--- config.mk ---
export PLATFORM = ihp-sg13g2
export DESIGN_NAME = multdiv_sequencer_flat
export DESIGN_NICKNAME = d
export VERILOG_FILES = /design/src/rtl/multdiv_sequencer_pkg.sv /design/src/rtl/multdiv_sequencer_if.sv /design/src/rtl/multdiv_sequencer_datapath.sv /design/src/rtl/multdiv_sequencer.sv /design/src/flat_wrapper.sv
export SDC_FILE = /design/constraint.sdc
export NUM_CORES = 1
export LEC_CHECK = 0
export ABC_AREA = 1
export BUFFER_PORTS_ARGS = -buffer_cell sg13g2_buf_2
export CAP_MARGIN = 20
export CORE_ASPECT_RATIO = 1.1
export CORE_UTILIZATION = 50
export CTS_CLUSTER_DIAMETER = 60
export DETAILED_ROUTE_END_ITERATION = 12
export PLACE_DENSITY = 0.7
export SYNTH_ARGS = -nofsm -noshare
export SYNTH_HDL_FRONTEND = slang
export SYNTH_SLANG_ARGS = --single-unit
--- constraint.sdc ---
create_clock -name clock -period 5.45 [get_ports clock]
set_input_delay 0.2725 -clock clock [delete_from_list [all_inputs] [get_ports clock]]
set_output_delay 0.2725 -clock clock [all_outputs]
set_load 0.05 [all_outputs]
--- src/rtl/multdiv_sequencer_pkg.sv ---
// Shared definitions for the multi-cycle MUL/DIV unit.
// Contents:
//   - operand width and iteration counter width
//   - rstatus register index and exception codes (shared with the ALU exception path)
//   - FSM state encoding
//   - conditional two's-complement negate used for the final sign fix-up
package multdiv_sequencer_pkg;

  localparam int WIDTH = 32;
  localparam int CNT_W = $clog2(WIDTH);

  localparam logic [4:0]       MD_STATUS_REG = 5'd30;
  localparam logic [WIDTH-1:0] MD_MUL_EXC    = 32'd4;
  localparam logic [WIDTH-1:0] MD_DIV_EXC    = 32'd5;

  typedef enum logic [1:0] {
    ST_IDLE = 2'd0,
    ST_MULT = 2'd1,
    ST_DIV  = 2'd2,
    ST_DONE = 2'd3
  } state_e;

  // Two's-complement negate of a double-width value when neg is set.
  function automatic logic [2*WIDTH-1:0] cond_negate(input logic [2*WIDTH-1:0] v,
                                                     input logic neg);
    logic [2*WIDTH-1:0] r;
    if (neg) begin
      r = (~v) + {{(2*WIDTH-1){1'b0}}, 1'b1};
    end else begin
      r = v;
    end
    return r;
  endfunction

endpackage

--- src/rtl/multdiv_sequencer_if.sv ---
// Execute/writeback <-> MUL/DIV sequencer connection.
// Signals:
//   start_mult/start_div  issue strobes from execute
//   operand_a/operand_b   signed rs/rt values
//   dest_reg              rd of the issuing instruction
//   flush                 branch/jump squash
//   wb_ready              writeback port free this cycle
//   stall                 freeze upstream pipeline
//   result_valid/result/result_reg/exception  writeback request
// Modports: master = pipeline side, slave = sequencer side.
interface multdiv_sequencer_if;
  import multdiv_sequencer_pkg::*;

  logic             start_mult;
  logic             start_div;
  logic [WIDTH-1:0] operand_a;
  logic [WIDTH-1:0] operand_b;
  logic [4:0]       dest_reg;
  logic             flush;
  logic             wb_ready;
  logic             stall;
  logic             result_valid;
  logic [WIDTH-1:0] result;
  logic [4:0]       result_reg;
  logic             exception;

  modport master (
    output start_mult, start_div, operand_a, operand_b, dest_reg, flush, wb_ready,
    input  stall, result_valid, result, result_reg, exception
  );

  modport slave (
    input  start_mult, start_div, operand_a, operand_b, dest_reg, flush, wb_ready,
    output stall, result_valid, result, result_reg, exception
  );

endinterface

--- src/rtl/multdiv_sequencer_datapath.sv ---
// Iterative radix-2 datapath for signed MUL/DIV on operand magnitudes.
// Ports:
//   clock, reset  system clock, synchronous active-high reset
//   load          capture operand magnitudes, result sign and mode
//   step          perform one shift-add (mult) or restoring-subtract (div) step
//   mode_div      operation select sampled on load (1 = divide)
//   a, b          signed operands
//   res           signed result as it will be after the current step
//   ovf           multiply result does not fit in WIDTH signed bits
// One 2*WIDTH+1 accumulator serves both ops: {hi, multiplier} for mult,
// {remainder, quotient} for div.
module multdiv_sequencer_datapath
  import multdiv_sequencer_pkg::*;
(
  input  logic             clock,
  input  logic             reset,
  input  logic             load,
  input  logic             step,
  input  logic             mode_div,
  input  logic [WIDTH-1:0] a,
  input  logic [WIDTH-1:0] b,
  output logic [WIDTH-1:0] res,
  output logic             ovf
);

  logic [2*WIDTH:0]   acc_q, acc_d;
  logic [WIDTH-1:0]   bmag_q, bmag_d;
  logic               neg_q, neg_d;
  logic               div_q, div_d;

  logic [WIDTH-1:0]   amag_s, bmag_s;
  logic [WIDTH:0]     sum_s, trial_s;
  logic [2*WIDTH:0]   sh_s;
  logic [2*WIDTH-1:0] prod_s;
  logic [WIDTH-1:0]   quo_s;

  // Magnitudes; MIN_INT maps to 2^(WIDTH-1), which is exact as unsigned.
  assign amag_s = a[WIDTH-1] ? (~a) + {{(WIDTH-1){1'b0}}, 1'b1} : a;
  assign bmag_s = b[WIDTH-1] ? (~b) + {{(WIDTH-1){1'b0}}, 1'b1} : b;

  // Operand load and per-cycle iteration step.
  always_comb begin
    acc_d   = acc_q;
    bmag_d  = bmag_q;
    neg_d   = neg_q;
    div_d   = div_q;
    sum_s   = acc_q[2*WIDTH:WIDTH];
    sh_s    = {acc_q[2*WIDTH-1:0], 1'b0};
    trial_s = sh_s[2*WIDTH:WIDTH] - {1'b0, bmag_q};
    if (load) begin
      acc_d  = {{(WIDTH+1){1'b0}}, amag_s};
      bmag_d = bmag_s;
      neg_d  = a[WIDTH-1] ^ b[WIDTH-1];
      div_d  = mode_div;
    end else if (step) begin
      if (div_q) begin
        // Restoring division: keep the subtraction only when it stays non-negative.
        if (!trial_s[WIDTH]) begin
          acc_d = {trial_s, sh_s[WIDTH-1:1], 1'b1};
        end else begin
          acc_d = sh_s;
        end
      end else begin
        if (acc_q[0]) begin
          sum_s = acc_q[2*WIDTH:WIDTH] + {1'b0, bmag_q};
        end else begin
          sum_s = acc_q[2*WIDTH:WIDTH];
        end
        acc_d = {1'b0, sum_s, acc_q[WIDTH-1:1]};
      end
    end else begin
      acc_d = acc_q;
    end
  end

  // Datapath state registers.
  always_ff @(posedge clock) begin
    if (reset) begin
      acc_q  <= '0;
      bmag_q <= '0;
      neg_q  <= 1'b0;
      div_q  <= 1'b0;
    end else begin
      acc_q  <= acc_d;
      bmag_q <= bmag_d;
      neg_q  <= neg_d;
      div_q  <= div_d;
    end
  end

  // Sign fix-up on the post-step value so the FSM can capture it on the final step.
  assign prod_s = cond_negate(acc_d[2*WIDTH-1:0], neg_q);
  assign quo_s  = neg_q ? (~acc_d[WIDTH-1:0]) + {{(WIDTH-1){1'b0}}, 1'b1} : acc_d[WIDTH-1:0];
  assign res    = div_q ? quo_s : prod_s[WIDTH-1:0];
  // Product fits only if the upper WIDTH+1 bits are a pure sign extension.
  assign ovf    = !div_q && !((&prod_s[2*WIDTH-1:WIDTH-1]) || !(|prod_s[2*WIDTH-1:WIDTH-1]));

endmodule

--- src/rtl/multdiv_sequencer.sv ---
// Multi-cycle MUL/DIV controller for the 5-stage pipeline.
// Ports:
//   clock, reset  system clock, synchronous active-high reset
//   bus           multdiv_sequencer_if.slave: issue, squash, stall and writeback handshake
// Accepts an op in IDLE, stalls the pipeline while the datapath iterates WIDTH
// steps, then holds the result until writeback accepts it. Multiply overflow
// and divide-by-zero are returned as an rstatus write instead of the result.
module multdiv_sequencer
  import multdiv_sequencer_pkg::*;
#(
  parameter logic [4:0]       STATUS_REG = MD_STATUS_REG,
  parameter logic [WIDTH-1:0] MUL_EXC    = MD_MUL_EXC,
  parameter logic [WIDTH-1:0] DIV_EXC    = MD_DIV_EXC
)
(
  input  logic                clock,
  input  logic                reset,
  multdiv_sequencer_if.slave  bus
);

  state_e           state_q, state_d;
  logic [CNT_W-1:0] cnt_q, cnt_d;
  logic [4:0]       dest_q, dest_d;
  logic             result_valid_q, result_valid_d;
  logic [WIDTH-1:0] result_q, result_d;
  logic [4:0]       result_reg_q, result_reg_d;
  logic             exception_q, exception_d;

  logic             load_s, step_s, mode_div_s;
  logic [WIDTH-1:0] dp_res_s;
  logic             dp_ovf_s;

  multdiv_sequencer_datapath u_datapath (
    .clock    (clock),
    .reset    (reset),
    .load     (load_s),
    .step     (step_s),
    .mode_div (mode_div_s),
    .a        (bus.operand_a),
    .b        (bus.operand_b),
    .res      (dp_res_s),
    .ovf      (dp_ovf_s)
  );

  // Next-state, datapath control and writeback register update.
  always_comb begin
    state_d        = state_q;
    cnt_d          = cnt_q;
    dest_d         = dest_q;
    result_valid_d = result_valid_q;
    result_d       = result_q;
    result_reg_d   = result_reg_q;
    exception_d    = exception_q;
    load_s         = 1'b0;
    step_s         = 1'b0;
    mode_div_s     = 1'b0;
    if (bus.flush) begin
      // Squash wins over everything, including a same-cycle issue.
      state_d        = ST_IDLE;
      cnt_d          = '0;
      result_valid_d = 1'b0;
    end else begin
      case (state_q)
        ST_IDLE: begin
          if (bus.start_mult) begin
            load_s     = 1'b1;
            mode_div_s = 1'b0;
            dest_d     = bus.dest_reg;
            cnt_d      = '0;
            state_d    = ST_MULT;
          end else if (bus.start_div) begin
            load_s     = 1'b1;
            mode_div_s = 1'b1;
            dest_d     = bus.dest_reg;
            cnt_d      = '0;
            if (bus.operand_b == {WIDTH{1'b0}}) begin
              state_d        = ST_DONE;
              result_valid_d = 1'b1;
              result_d       = DIV_EXC;
              result_reg_d   = STATUS_REG;
              exception_d    = 1'b1;
            end else begin
              state_d = ST_DIV;
            end
          end else begin
            state_d = ST_IDLE;
          end
        end
        ST_MULT, ST_DIV: begin
          step_s = 1'b1;
          cnt_d  = cnt_q + {{(CNT_W-1){1'b0}}, 1'b1};
          if (cnt_q == CNT_W'(WIDTH-1)) begin
            state_d        = ST_DONE;
            cnt_d          = '0;
            result_valid_d = 1'b1;
            result_d       = dp_ovf_s ? MUL_EXC : dp_res_s;
            result_reg_d   = dp_ovf_s ? STATUS_REG : dest_q;
            exception_d    = dp_ovf_s;
          end else begin
            state_d = state_q;
          end
        end
        ST_DONE: begin
          if (bus.wb_ready) begin
            state_d        = ST_IDLE;
            result_valid_d = 1'b0;
          end else begin
            state_d = ST_DONE;
          end
        end
        default: begin
          state_d        = ST_IDLE;
          cnt_d          = '0;
          result_valid_d = 1'b0;
        end
      endcase
    end
  end

  // FSM, counter and writeback output registers.
  always_ff @(posedge clock) begin
    if (reset) begin
      state_q        <= ST_IDLE;
      cnt_q          <= '0;
      dest_q         <= 5'd0;
      result_valid_q <= 1'b0;
      result_q       <= '0;
      result_reg_q   <= 5'd0;
      exception_q    <= 1'b0;
    end else begin
      state_q        <= state_d;
      cnt_q          <= cnt_d;
      dest_q         <= dest_d;
      result_valid_q <= result_valid_d;
      result_q       <= result_d;
      result_reg_q   <= result_reg_d;
      exception_q    <= exception_d;
    end
  end

  // Same-cycle freeze on issue so the issuing instruction stays in execute.
  assign bus.stall        = (state_q != ST_IDLE) | bus.start_mult | bus.start_div;
  assign bus.result_valid = result_valid_q;
  assign bus.result       = result_q;
  assign bus.result_reg   = result_reg_q;
  assign bus.exception    = exception_q;

endmodule
--- src/flat_wrapper.sv ---
// flat-port wrapper written by rule: the top's interface ports become plain ports
module multdiv_sequencer_flat import multdiv_sequencer_pkg::*;
#(
  parameter logic [4:0]       STATUS_REG = MD_STATUS_REG,
  parameter logic [WIDTH-1:0] MUL_EXC    = MD_MUL_EXC,
  parameter logic [WIDTH-1:0] DIV_EXC    = MD_DIV_EXC
)
  (clock, reset, bus_start_mult, bus_start_div, bus_operand_a, bus_operand_b, bus_dest_reg, bus_flush, bus_wb_ready, bus_stall, bus_result_valid, bus_result, bus_result_reg, bus_exception);
  multdiv_sequencer_if bus_i ();
  input  logic clock;
  input  logic reset;
  input wire logic [$bits(bus_i.start_mult)-1:0] bus_start_mult;
  input wire logic [$bits(bus_i.start_div)-1:0] bus_start_div;
  input wire logic [$bits(bus_i.operand_a)-1:0] bus_operand_a;
  input wire logic [$bits(bus_i.operand_b)-1:0] bus_operand_b;
  input wire logic [$bits(bus_i.dest_reg)-1:0] bus_dest_reg;
  input wire logic [$bits(bus_i.flush)-1:0] bus_flush;
  input wire logic [$bits(bus_i.wb_ready)-1:0] bus_wb_ready;
  output wire logic [$bits(bus_i.stall)-1:0] bus_stall;
  output wire logic [$bits(bus_i.result_valid)-1:0] bus_result_valid;
  output wire logic [$bits(bus_i.result)-1:0] bus_result;
  output wire logic [$bits(bus_i.result_reg)-1:0] bus_result_reg;
  output wire logic [$bits(bus_i.exception)-1:0] bus_exception;
  assign bus_i.start_mult = bus_start_mult;
  assign bus_i.start_div = bus_start_div;
  assign bus_i.operand_a = bus_operand_a;
  assign bus_i.operand_b = bus_operand_b;
  assign bus_i.dest_reg = bus_dest_reg;
  assign bus_i.flush = bus_flush;
  assign bus_i.wb_ready = bus_wb_ready;
  assign bus_stall = bus_i.stall;
  assign bus_result_valid = bus_i.result_valid;
  assign bus_result = bus_i.result;
  assign bus_result_reg = bus_i.result_reg;
  assign bus_exception = bus_i.exception;
  multdiv_sequencer #(.STATUS_REG(STATUS_REG), .MUL_EXC(MUL_EXC), .DIV_EXC(DIV_EXC)) u_core (.clock(clock), .reset(reset), .bus(bus_i));
endmodule
==> results of run 1 <==
path summary, 6_finish.rpt:
kind,slack (ns),end,depth (start not counted)
worst max-delay path,0.004,u_core.bus.result[18],66
worst min-delay path,0.07,u_core.dest_q[3],3
worst max register to register,0.004,u_core.bus.result[18],66
worst min register to register,0.29,u_core.cnt_q[3],2
power by group through the flow:
stage	logic (uW)	registers (uW)	clock network [uW]
after floorplan	575	1640	0
after global placement	789	1640	0
after detailed placement	802	1640	0
after CTS	808	1630	1300
after global routing	960	1630	1360
final	862	1630	1290
worst min-delay path, stage by stage:
cell and delay, ns:
buf_2 0.06, nand2_1 0.04, o21ai_1 0.04
cells in the mapped netlist:
master	instances
a21o_1	25
a21oi_1	248
a21oi_2	1
a221oi_1	19
a22oi_1	7
and2_1	13
and3_1	1
buf_1	123
buf_2	17
buf_4	6
buf_8	5
dfrbpq_1	150
inv_1	265
inv_2	1
inv_4	3
mux2_1	8
nand2_1	455
nand2_2	22
nand2b_1	74
nand3_1	185
nand3b_1	25
nand4_1	14
nor2_1	293
nor2_2	1
nor2b_1	30
nor3_1	29
nor3_2	5
nor4_1	1
o21ai_1	205
or2_1	5
or3_1	1
tiehi	1
xnor2_1	53
xor2_1	22
routing by layer:
metal | routed length (um) | vias to the layer above
Metal5 | 0 | -
Metal4 | 3780 | 0
Metal3 | 24600 | 545
Metal2 | 33000 | 7052
Metal1 | - | 8238
layout make-up:
cell class	count	area share [%]
Timing Repair Buffer	346	9.88
Tie cell	150	3.64
Inverter	269	4.97
Clock buffer	49	5.02
Sequential cell	150	24.6
Clock inverter	10	0.182
Multi-Input combinational cell	1742	51.7
kinds of logic after synthesis:
kind of cell	count (synthesis)	share of synthesized area [%]
xor+xnor	75	4.28
flops	150	28.9
compound gates	505	18.8
mux	8	0.571
other cells	1	0.0285
buf+inv	420	10.8
simple gates	1154	36.6
stage by stage:
stage	hold WS (ns)	worst slack (ns)
after global placement	0.277	0.159
after floorplan	0.264	0.541
after global routing	0.0305	-0.435
after detailed placement	0.285	-0.0264
after CTS	0.0175	0.149
final	0.0692	0.00362
what timing repair did:
item                                    CTS  global route
setup buffers                             0            51
gates resized for setup                   0            55
endpoints found under the setup margin    0            38
==> results.toml, run 1 <==
[status]
status = "finished with violations"
violations = "max-fanout violations"

[power]
clkPwrFrac_pct = 34.2
pwr-share-comb_pct = 22.8
vdd_ir_drop_max_v = 0.00291
power.density_mw_per_mm2 = 126
p_leak_uw = 1.38
internal_power_uw = 2770
seq_power_share_pct = 43.0
power.switching_uw = 1010
p_total_uw = 3780
p_sw_share_pct = 26.7

[floorplanning]
die_y_um = 272
start_util_pct = 50.6
ios = 115
dieArea_sq_mm = 0.0679
rows = 62
core_sq_mm = 0.0503
die_w_um = 250
taps = 0

[timing]
relSlewSlack_pct = 83.8
max_clock_freq_mhz = 184
setup_tns_ns = 0
fin_crit_sh_pct = 99.9
setup_viol = 0
fanout_violations = 1
slew_violations = 0
fin_crit_ns = 5.45
hold_violations = 0
fin_skew_ns = 0.00950
rsz0062_at_grt = "true"
worst_pin_slew_ns = 0.407

[synth]
ys_warn_count = 1
ys_ff_latch = 150
syn_avg_cell_area_sq_um = 11.0
syn-cell-area_sq_mm = 0.0254
syn-instance-count = 2313
yosysTopAreaCell = "dfrbpq_1"
ys_seq_area_share_pct = 28.9
synth_cell_type_count = 34
yosys-top-cells-area = "dfrbpq_1 (29%), nand2_1 (13%), a21oi_1 (8.8%)"
synth_top_area_share_pct = 28.9

[min_path]
hold_start = "bus_dest_reg[3]"
hp-class = "input port to register"

[drt]
vias = 15800
detail_route.wl_per_cell_um = 22.6
drtIter0Drc = 989
ant_nets = 0
vias_per_cell = 5.83
totalWireLength_um = 61400
drc = 0
drtPass1Iterations = 5

[cells_and_area]
final_common_cell = "nand2_1"
largest_reg_flops = 65
stdcell_count = 2716
fin_nets = 2783
final_cell_mix = "nand2_1 (442), nor2_1 (283), inv_1 (272), a21oi_1 (239), buf_1 (207)"
multi_input_area_sq_mm = 0.0155
antenna_cells = 0
fillers = 3040
final_layout_size_suffix_gt1_share_pct = 9.72
utilization_pct = 59.5
synthToLayoutAreaGrowth_pct = 17.7
fin_area_sq_mm = 0.0299
seq_area_sq_mm = 0.00736

[setup_path]
critPathKind = "register to register"
crit_family = "simple AND/OR/NAND/NOR gates"
crit_start = "u_core.u_datapath.acc_q[32]"
cp_num_buf_inv = 23
required_ns = 5.70
slowest_stage = "dfrbpq_2"
r2r-start = "u_core.u_datapath.acc_q[32]"
critPathMostFrequentCell = "buf_1"
critPathCaptureType = "register"
cpPeakStageDelay_ns = 0.20
crit_arrival_ns = 5.70
path_max_fanout = 6
cp-start-kind = "register"

[clocking]
cts_tree = "done"
numCtsBuffers = 49
clk_latency_ns = 0.38
h-tree-depth = 5
clockBufferDepth = 3
cts_sinks = 150
clk_pin_slew_ns = 0.03
root_buffer = "buf_8"
holdBufCountCts = 0

[grt]
metal4_usage_pct = 0.709
grt_pass1_vias = 14800
grt_first_pass_wirelength_um = 94400
busiest_layer = "Metal2"
grt_use_metal3_pct = 16.9
use_metal2_pct = 30.5
globalRouteTotalUtil_pct = 11.7
antenna_found_initial = 0
grt_start_max_net_pins = 17
grt-ovfl-total = 0

[place]
dpl.cell_count = 2606
gp_congestion = 0.564
postPlaceCellArea_sq_mm = 0.0277
port_buffers = 114
dp_hpwl_um = 49800

[job]
cap_violations = 0
No activity file was read; power rests on OpenSTA's default activity.
==> inputs of run 2 (changes only) <==
==> constraint.sdc (replaced) <==
create_clock -name clock -period 5.45 [get_ports clock]
set_input_delay 0.545 -clock clock [delete_from_list [all_inputs] [get_ports clock]]
set_output_delay 0.545 -clock clock [all_outputs]
set_load 0.05 [all_outputs]
==> run 2 against run 1 <==
Compared with the run above:
- the flow finishes with violations (max-fanout violations, negative setup slack)
- clock power hardly changed
- sequential power hardly changed
- hold slack better by 0.22 ns
- critical path type unchanged
- critical endpoint is now u_core.bus.result_reg[1]
- largest power group unchanged
==> results.toml, run 2 (synthesized netlist as in run 1, its figures left out) <==
[timing]
setup_viol = 5
slew_violations = 0
fin_crit_ns = 5.47
worst_pin_slew_ns = 0.480
fin_skew_ns = 0.0117
max_clock_freq_mhz = 183
fin_crit_sh_pct = 100
postLayoutSetupSlackWorst_ns = -0.0156
relSlewSlack_pct = 80.8
setup_tns_ns = -0.0445
fanout_violations = 1
rsz0062_at_grt = "true"
hold_violations = 0

[setup_path]
cp_num_buf_inv = 25
required_ns = 5.70
path_max_fanout = 8
crit_arrival_ns = 5.72
critPathMostFrequentCell = "buf_1"
slowest_stage = "dfrbpq_2"
cp-start-kind = "register"
crit_family = "simple AND/OR/NAND/NOR gates"
cpPeakStageDelay_ns = 0.22
critPathCaptureType = "register"
critPathKind = "register to register"

[drt]
wl_metal3_um = 24800
totalWireLength_um = 62000
drtIter0Drc = 1248
metal2_length_um = 32700
ant_nets = 0
vias_per_cell = 5.86
wl_metal4_um = 4420
drtPass1Iterations = 5
vias = 15900
drc = 0
detail_route.wl_per_cell_um = 22.8

[cells_and_area]
antenna_cells = 0
largest_reg_flops = 65
synthToLayoutAreaGrowth_pct = 18.4
utilization_pct = 59.9
final_layout_size_suffix_gt1_share_pct = 10.6
fin_nets = 2786
final_common_cell = "nand2_1"
fillers = 2950
final_cell_mix = "nand2_1 (444), nor2_1 (283), inv_1 (273), a21oi_1 (218), o21ai_1 (205)"
stdcell_count = 2719

[floorplanning]
rows = 62
die_y_um = 272
ios = 115
dieArea_sq_mm = 0.0679
die_w_um = 250
taps = 0
core_sq_mm = 0.0503
start_util_pct = 50.6

[grt]
globalRouteTotalUtil_pct = 11.7
antenna_found_initial = 0
grt_start_max_net_pins = 17
grt_first_pass_wirelength_um = 94900
grt-ovfl-total = 0
grt_pass1_vias = 15000

[clocking]
clk_latency_ns = 0.38
h-tree-depth = 5
clk_pin_slew_ns = 0.03
holdBufCountCts = 0
numCtsBuffers = 49
cts_sinks = 150
clockBufferDepth = 3
root_buffer = "buf_8"
cts_tree = "done"

[power]
seq_power_share_pct = 42.9
p_leak_uw = 1.38
p_sw_share_pct = 26.7
internal_power_uw = 2780
pwr-share-comb_pct = 22.9
clkPwrFrac_pct = 34.2
vdd_ir_drop_max_v = 0.0111
power.switching_uw = 1010
power.density_mw_per_mm2 = 126

[status]
violations = "max-fanout violations, negative setup slack"
status = "finished with violations"

[place]
dp_hpwl_um = 49700
dpl.cell_count = 2602
gp_congestion = 0.554
port_buffers = 114

[job]
cap_violations = 0

[min_path]
hp-class = "register to register"
[run 2: changes by cell type in the layout (fill, tap and decap cells not counted), sizes merged]
cell / before / now
buf: 395 / 398
[run 2: final timing paths]
| check | cells past startpoint | start | slack (ns) | to |
|---|---|---|---|---|
| setup / recovery | 67 | u_core.u_datapath.acc_q[33] | -0.02 | u_core.bus.result_reg[1] |
| hold / removal | 2 | u_core.cnt_q[3] | 0.29 | u_core.cnt_q[3] |
| setup reg to reg | 67 | u_core.u_datapath.acc_q[33] | -0.02 | u_core.bus.result_reg[1] |
| hold reg to reg | 2 | u_core.cnt_q[3] | 0.29 | u_core.cnt_q[3] |
[run 2: layout make-up]
cell class	count	area, sq um	share of cell area (%)
Multi-Input combinational cell	1742	15600	51.8
Inverter	269	1500	4.97
Tie cell	150	1090	3.62
Clock inverter	10	54.4	0.181
Clock buffer	49	1500	5.00
Sequential cell	150	7360	24.4
Timing Repair Buffer	349	3000	9.95
[run 2: through the flow]
| stage | power, uW | setup WS [ns] | hold slack (ns) | instance area (sq um) |
|---|---|---|---|---|
| after global placement | 2420 | 0.0912 | 0.275 | 27700 |
| final | 3790 | -0.0156 | 0.292 | 30100 |
| after floorplan | 2220 | 0.541 | 0.264 | 26500 |
| after CTS | 3730 | 0.190 | 0.292 | 29300 |
| after detailed placement | 2440 | -0.152 | 0.289 | 27700 |
| after global routing | 3960 | -0.400 | 0.285 | 30100 |
[run 2: power by group through the flow]
stage,registers (uW),clock network (uW),logic [uW]
after floorplan,1640,0,575
after global placement,1640,0,784
after detailed placement,1640,0,796
after CTS,1630,1300,802
after global routing,1630,1360,962
final,1630,1300,867
[run 2: tightest hold or removal path, stage by stage, from the launching register on]
cell and delay, ns:
dfrbpq_1 0.17, a21oi_1 0.05, nor3_1 0.04
[run 2: timing repair]
action,in CTS,in global routing
setup endpoints to repair,0,38
resized for setup,0,79
hold endpoints to repair,0,0
setup buffers,0,58
[run 2: layer usage]
metal / share of wire, % / GRT usage [%]
Metal4: 7.1 / 0.549
Metal5: 0.0097 / 0
Metal2: 53 / 30.5
Metal3: 40 / 17.2
==> inputs of run 3 (changes only) <==
--- a/config.mk
+++ b/config.mk
@@ -8,11 +8,12 @@
 export ABC_AREA = 1
 export BUFFER_PORTS_ARGS = -buffer_cell sg13g2_buf_2
 export CAP_MARGIN = 20
-export CORE_ASPECT_RATIO = 1.1
+export CORE_ASPECT_RATIO = 2
 export CORE_UTILIZATION = 50
 export CTS_CLUSTER_DIAMETER = 60
 export DETAILED_ROUTE_END_ITERATION = 12
 export PLACE_DENSITY = 0.7
+export SKIP_LAST_GASP = 1
 export SYNTH_ARGS = -nofsm -noshare
 export SYNTH_HDL_FRONTEND = slang
 export SYNTH_SLANG_ARGS = --single-unit
==> run 3 against run 2 <==
Compared with the run above:
- power increased by 14%
- sequential cell count unchanged
- core utilization rose by 1.6 points
- the flow still finishes with violations (max-fanout violations, negative setup slack)
==> results.toml, run 3 (synthesized netlist as in run 1, its figures left out) <==
[timing]
max_clock_freq_mhz = 181
hold_violations = 0
worst_pin_slew_ns = 0.681
fin_crit_ns = 5.53
relSlewSlack_pct = 72.9
timing.hold.ws_ns = 0.288
postLayoutSetupSlackWorst_ns = -0.0826
setup_tns_ns = -2.20
setup_viol = 38
slew_violations = 0
fin_skew_ns = 0.0218
fin_crit_sh_pct = 102
rsz0062_at_grt = "true"
fanout_violations = 1

[status]
status = "finished with violations"
violations = "max-fanout violations, negative setup slack"

[power]
internal_power_uw = 3210
clkPwrFrac_pct = 41.5
power.density_mw_per_mm2 = 139
p_sw_share_pct = 25.5
seq_power_share_pct = 37.8
p_leak_uw = 1.35
power.switching_uw = 1100
pwr-share-comb_pct = 20.7
vdd_ir_drop_max_v = 0.00428

[clocking]
h-tree-depth = 5
cts_tree = "done"
numCtsBuffers = 49
clockBufferDepth = 3
holdBufCountCts = 0
root_buffer = "buf_16"
cts_sinks = 150
clk_pin_slew_ns = 0.02
clk_latency_ns = 0.30

[cells_and_area]
largest_reg_flops = 65
fin_nets = 2824
stdcell_count = 2757
antenna_cells = 0
final_common_cell = "nand2_1"
final_cell_mix = "nand2_1 (447), nor2_1 (284), inv_1 (271), buf_1 (236), a21oi_1 (234)"
synthToLayoutAreaGrowth_pct = 22.0
final_layout_size_suffix_gt1_share_pct = 10.0

[min_path]
hold_start = "u_core.cnt_q[3]"
holdPathStages = 2
min_to = "u_core.cnt_q[3]"
hp-class = "register to register"

[grt]
antenna_found_initial = 0
use_metal2_pct = 38.0
globalRouteTotalUtil_pct = 12.8
grt_start_max_net_pins = 17
grt_first_pass_wirelength_um = 101000
grt_pass1_vias = 14700
metal4_usage_pct = 2.46
grt-ovfl-total = 0
busiest_layer = "Metal2"
grt_use_metal3_pct = 13.7

[setup_path]
critPathMostFrequentCell = "nand2_2"
path_max_fanout = 8
critPathKind = "register to register"
cp_num_buf_inv = 7
r2r-start = "u_core.u_datapath.acc_q[33]"
cpPeakStageDelay_ns = 0.21
slowest_stage = "dfrbpq_2"
cp.depth = 59
crit_arrival_ns = 5.71
crit_family = "simple AND/OR/NAND/NOR gates"
required_ns = 5.62
r2r_cells = 59
cp-start-kind = "register"
reg2reg_to = "u_core.bus.result[13]"
critPathCaptureType = "register"
regToRegSetupSlack_ns = -0.08

[drt]
detail_route.wl_per_cell_um = 24.4
vias_per_cell = 6.05
drc = 0
totalWireLength_um = 67400
drtPass1Iterations = 5
ant_nets = 0
drtIter0Drc = 1390
vias = 16700

[floorplanning]
start_util_pct = 50.4
die_y_um = 354
die_w_um = 194
taps = 0
ios = 115
rows = 84
dieArea_sq_mm = 0.0688
core_sq_mm = 0.0504

[job]
cap_violations = 0

[place]
port_buffers = 114
dp_hpwl_um = 55900
gp_congestion = 0.582
dp_slack_ns = -0.286
dpl.cell_count = 2676
-- run 3: worst reg2reg max path: cells and delay by family, from the launching register on --
family          cells  stage delay [ns]
simple gates       51             4.42
buf+inv             7             0.68
flops               1             0.21
compound gates      1             0.07
-- run 3: how the worst max path moves through the flow --
stage                                      from                        to  slack [ns]
global route        u_core.u_datapath.bmag_q[1]     u_core.bus.result[18]       -0.47
finish              u_core.u_datapath.acc_q[33]     u_core.bus.result[13]       -0.08
detailed placement             bus_operand_a[0]     u_core.bus.result[13]       -0.29
global placement               bus_operand_a[0]     u_core.bus.result[15]       -0.11
CTS                 u_core.u_datapath.acc_q[33]     u_core.bus.result[24]        0.04
floorplan           u_core.u_datapath.acc_q[32]  u_core.bus.result_reg[1]        0.54
-- run 3: repair_timing --
item,in CTS,in global routing
pin swaps,0,18
endpoints found under the setup margin,33,38
endpoints found under the hold margin,0,0
setup buffers,1,21
resized for setup,0,51
-- run 3: power by group through the flow --
| stage | combinational (uW) | sequential [uW] | clock, uW |
|---|---|---|---|
| after floorplan | 575 | 1640 | 0 |
| after CTS | 861 | 1630 | 1800 |
| final | 891 | 1630 | 1790 |
| after global routing | 985 | 1640 | 1860 |
| after global placement | 842 | 1640 | 0 |
| after detailed placement | 854 | 1640 | 0 |
-- run 3: metrics by stage --
step	instance area (sq um)	utilization [%]	power, uW
floorplan	26500	-	2220
global placement	28300	56.2	2480
detailed placement	28300	56.2	2490
CTS	30600	60.7	4290
global route	31000	61.5	4480
finish	31000	61.5	4310
-- run 3: final cells by class --
class / instances / area, sq um
inverter: 269 / 1490
multi-input combinational: 1742 / 15500
timing repair buffer: 387 / 3310
tie: 150 / 1090
sequential: 150 / 7360
fill: 2968 / 19400
clock inverter: 10 / 54.4
clock buffer: 49 / 2220
-- run 3: layer usage --
layer   wire length (um)  up-vias  part of all wire, %
Metal1                 -     8317                    -
Metal2             38300     7528                   57
Metal3             21000      827                   31
Metal4              8060        4                   12
Metal5                 5        -               0.0074
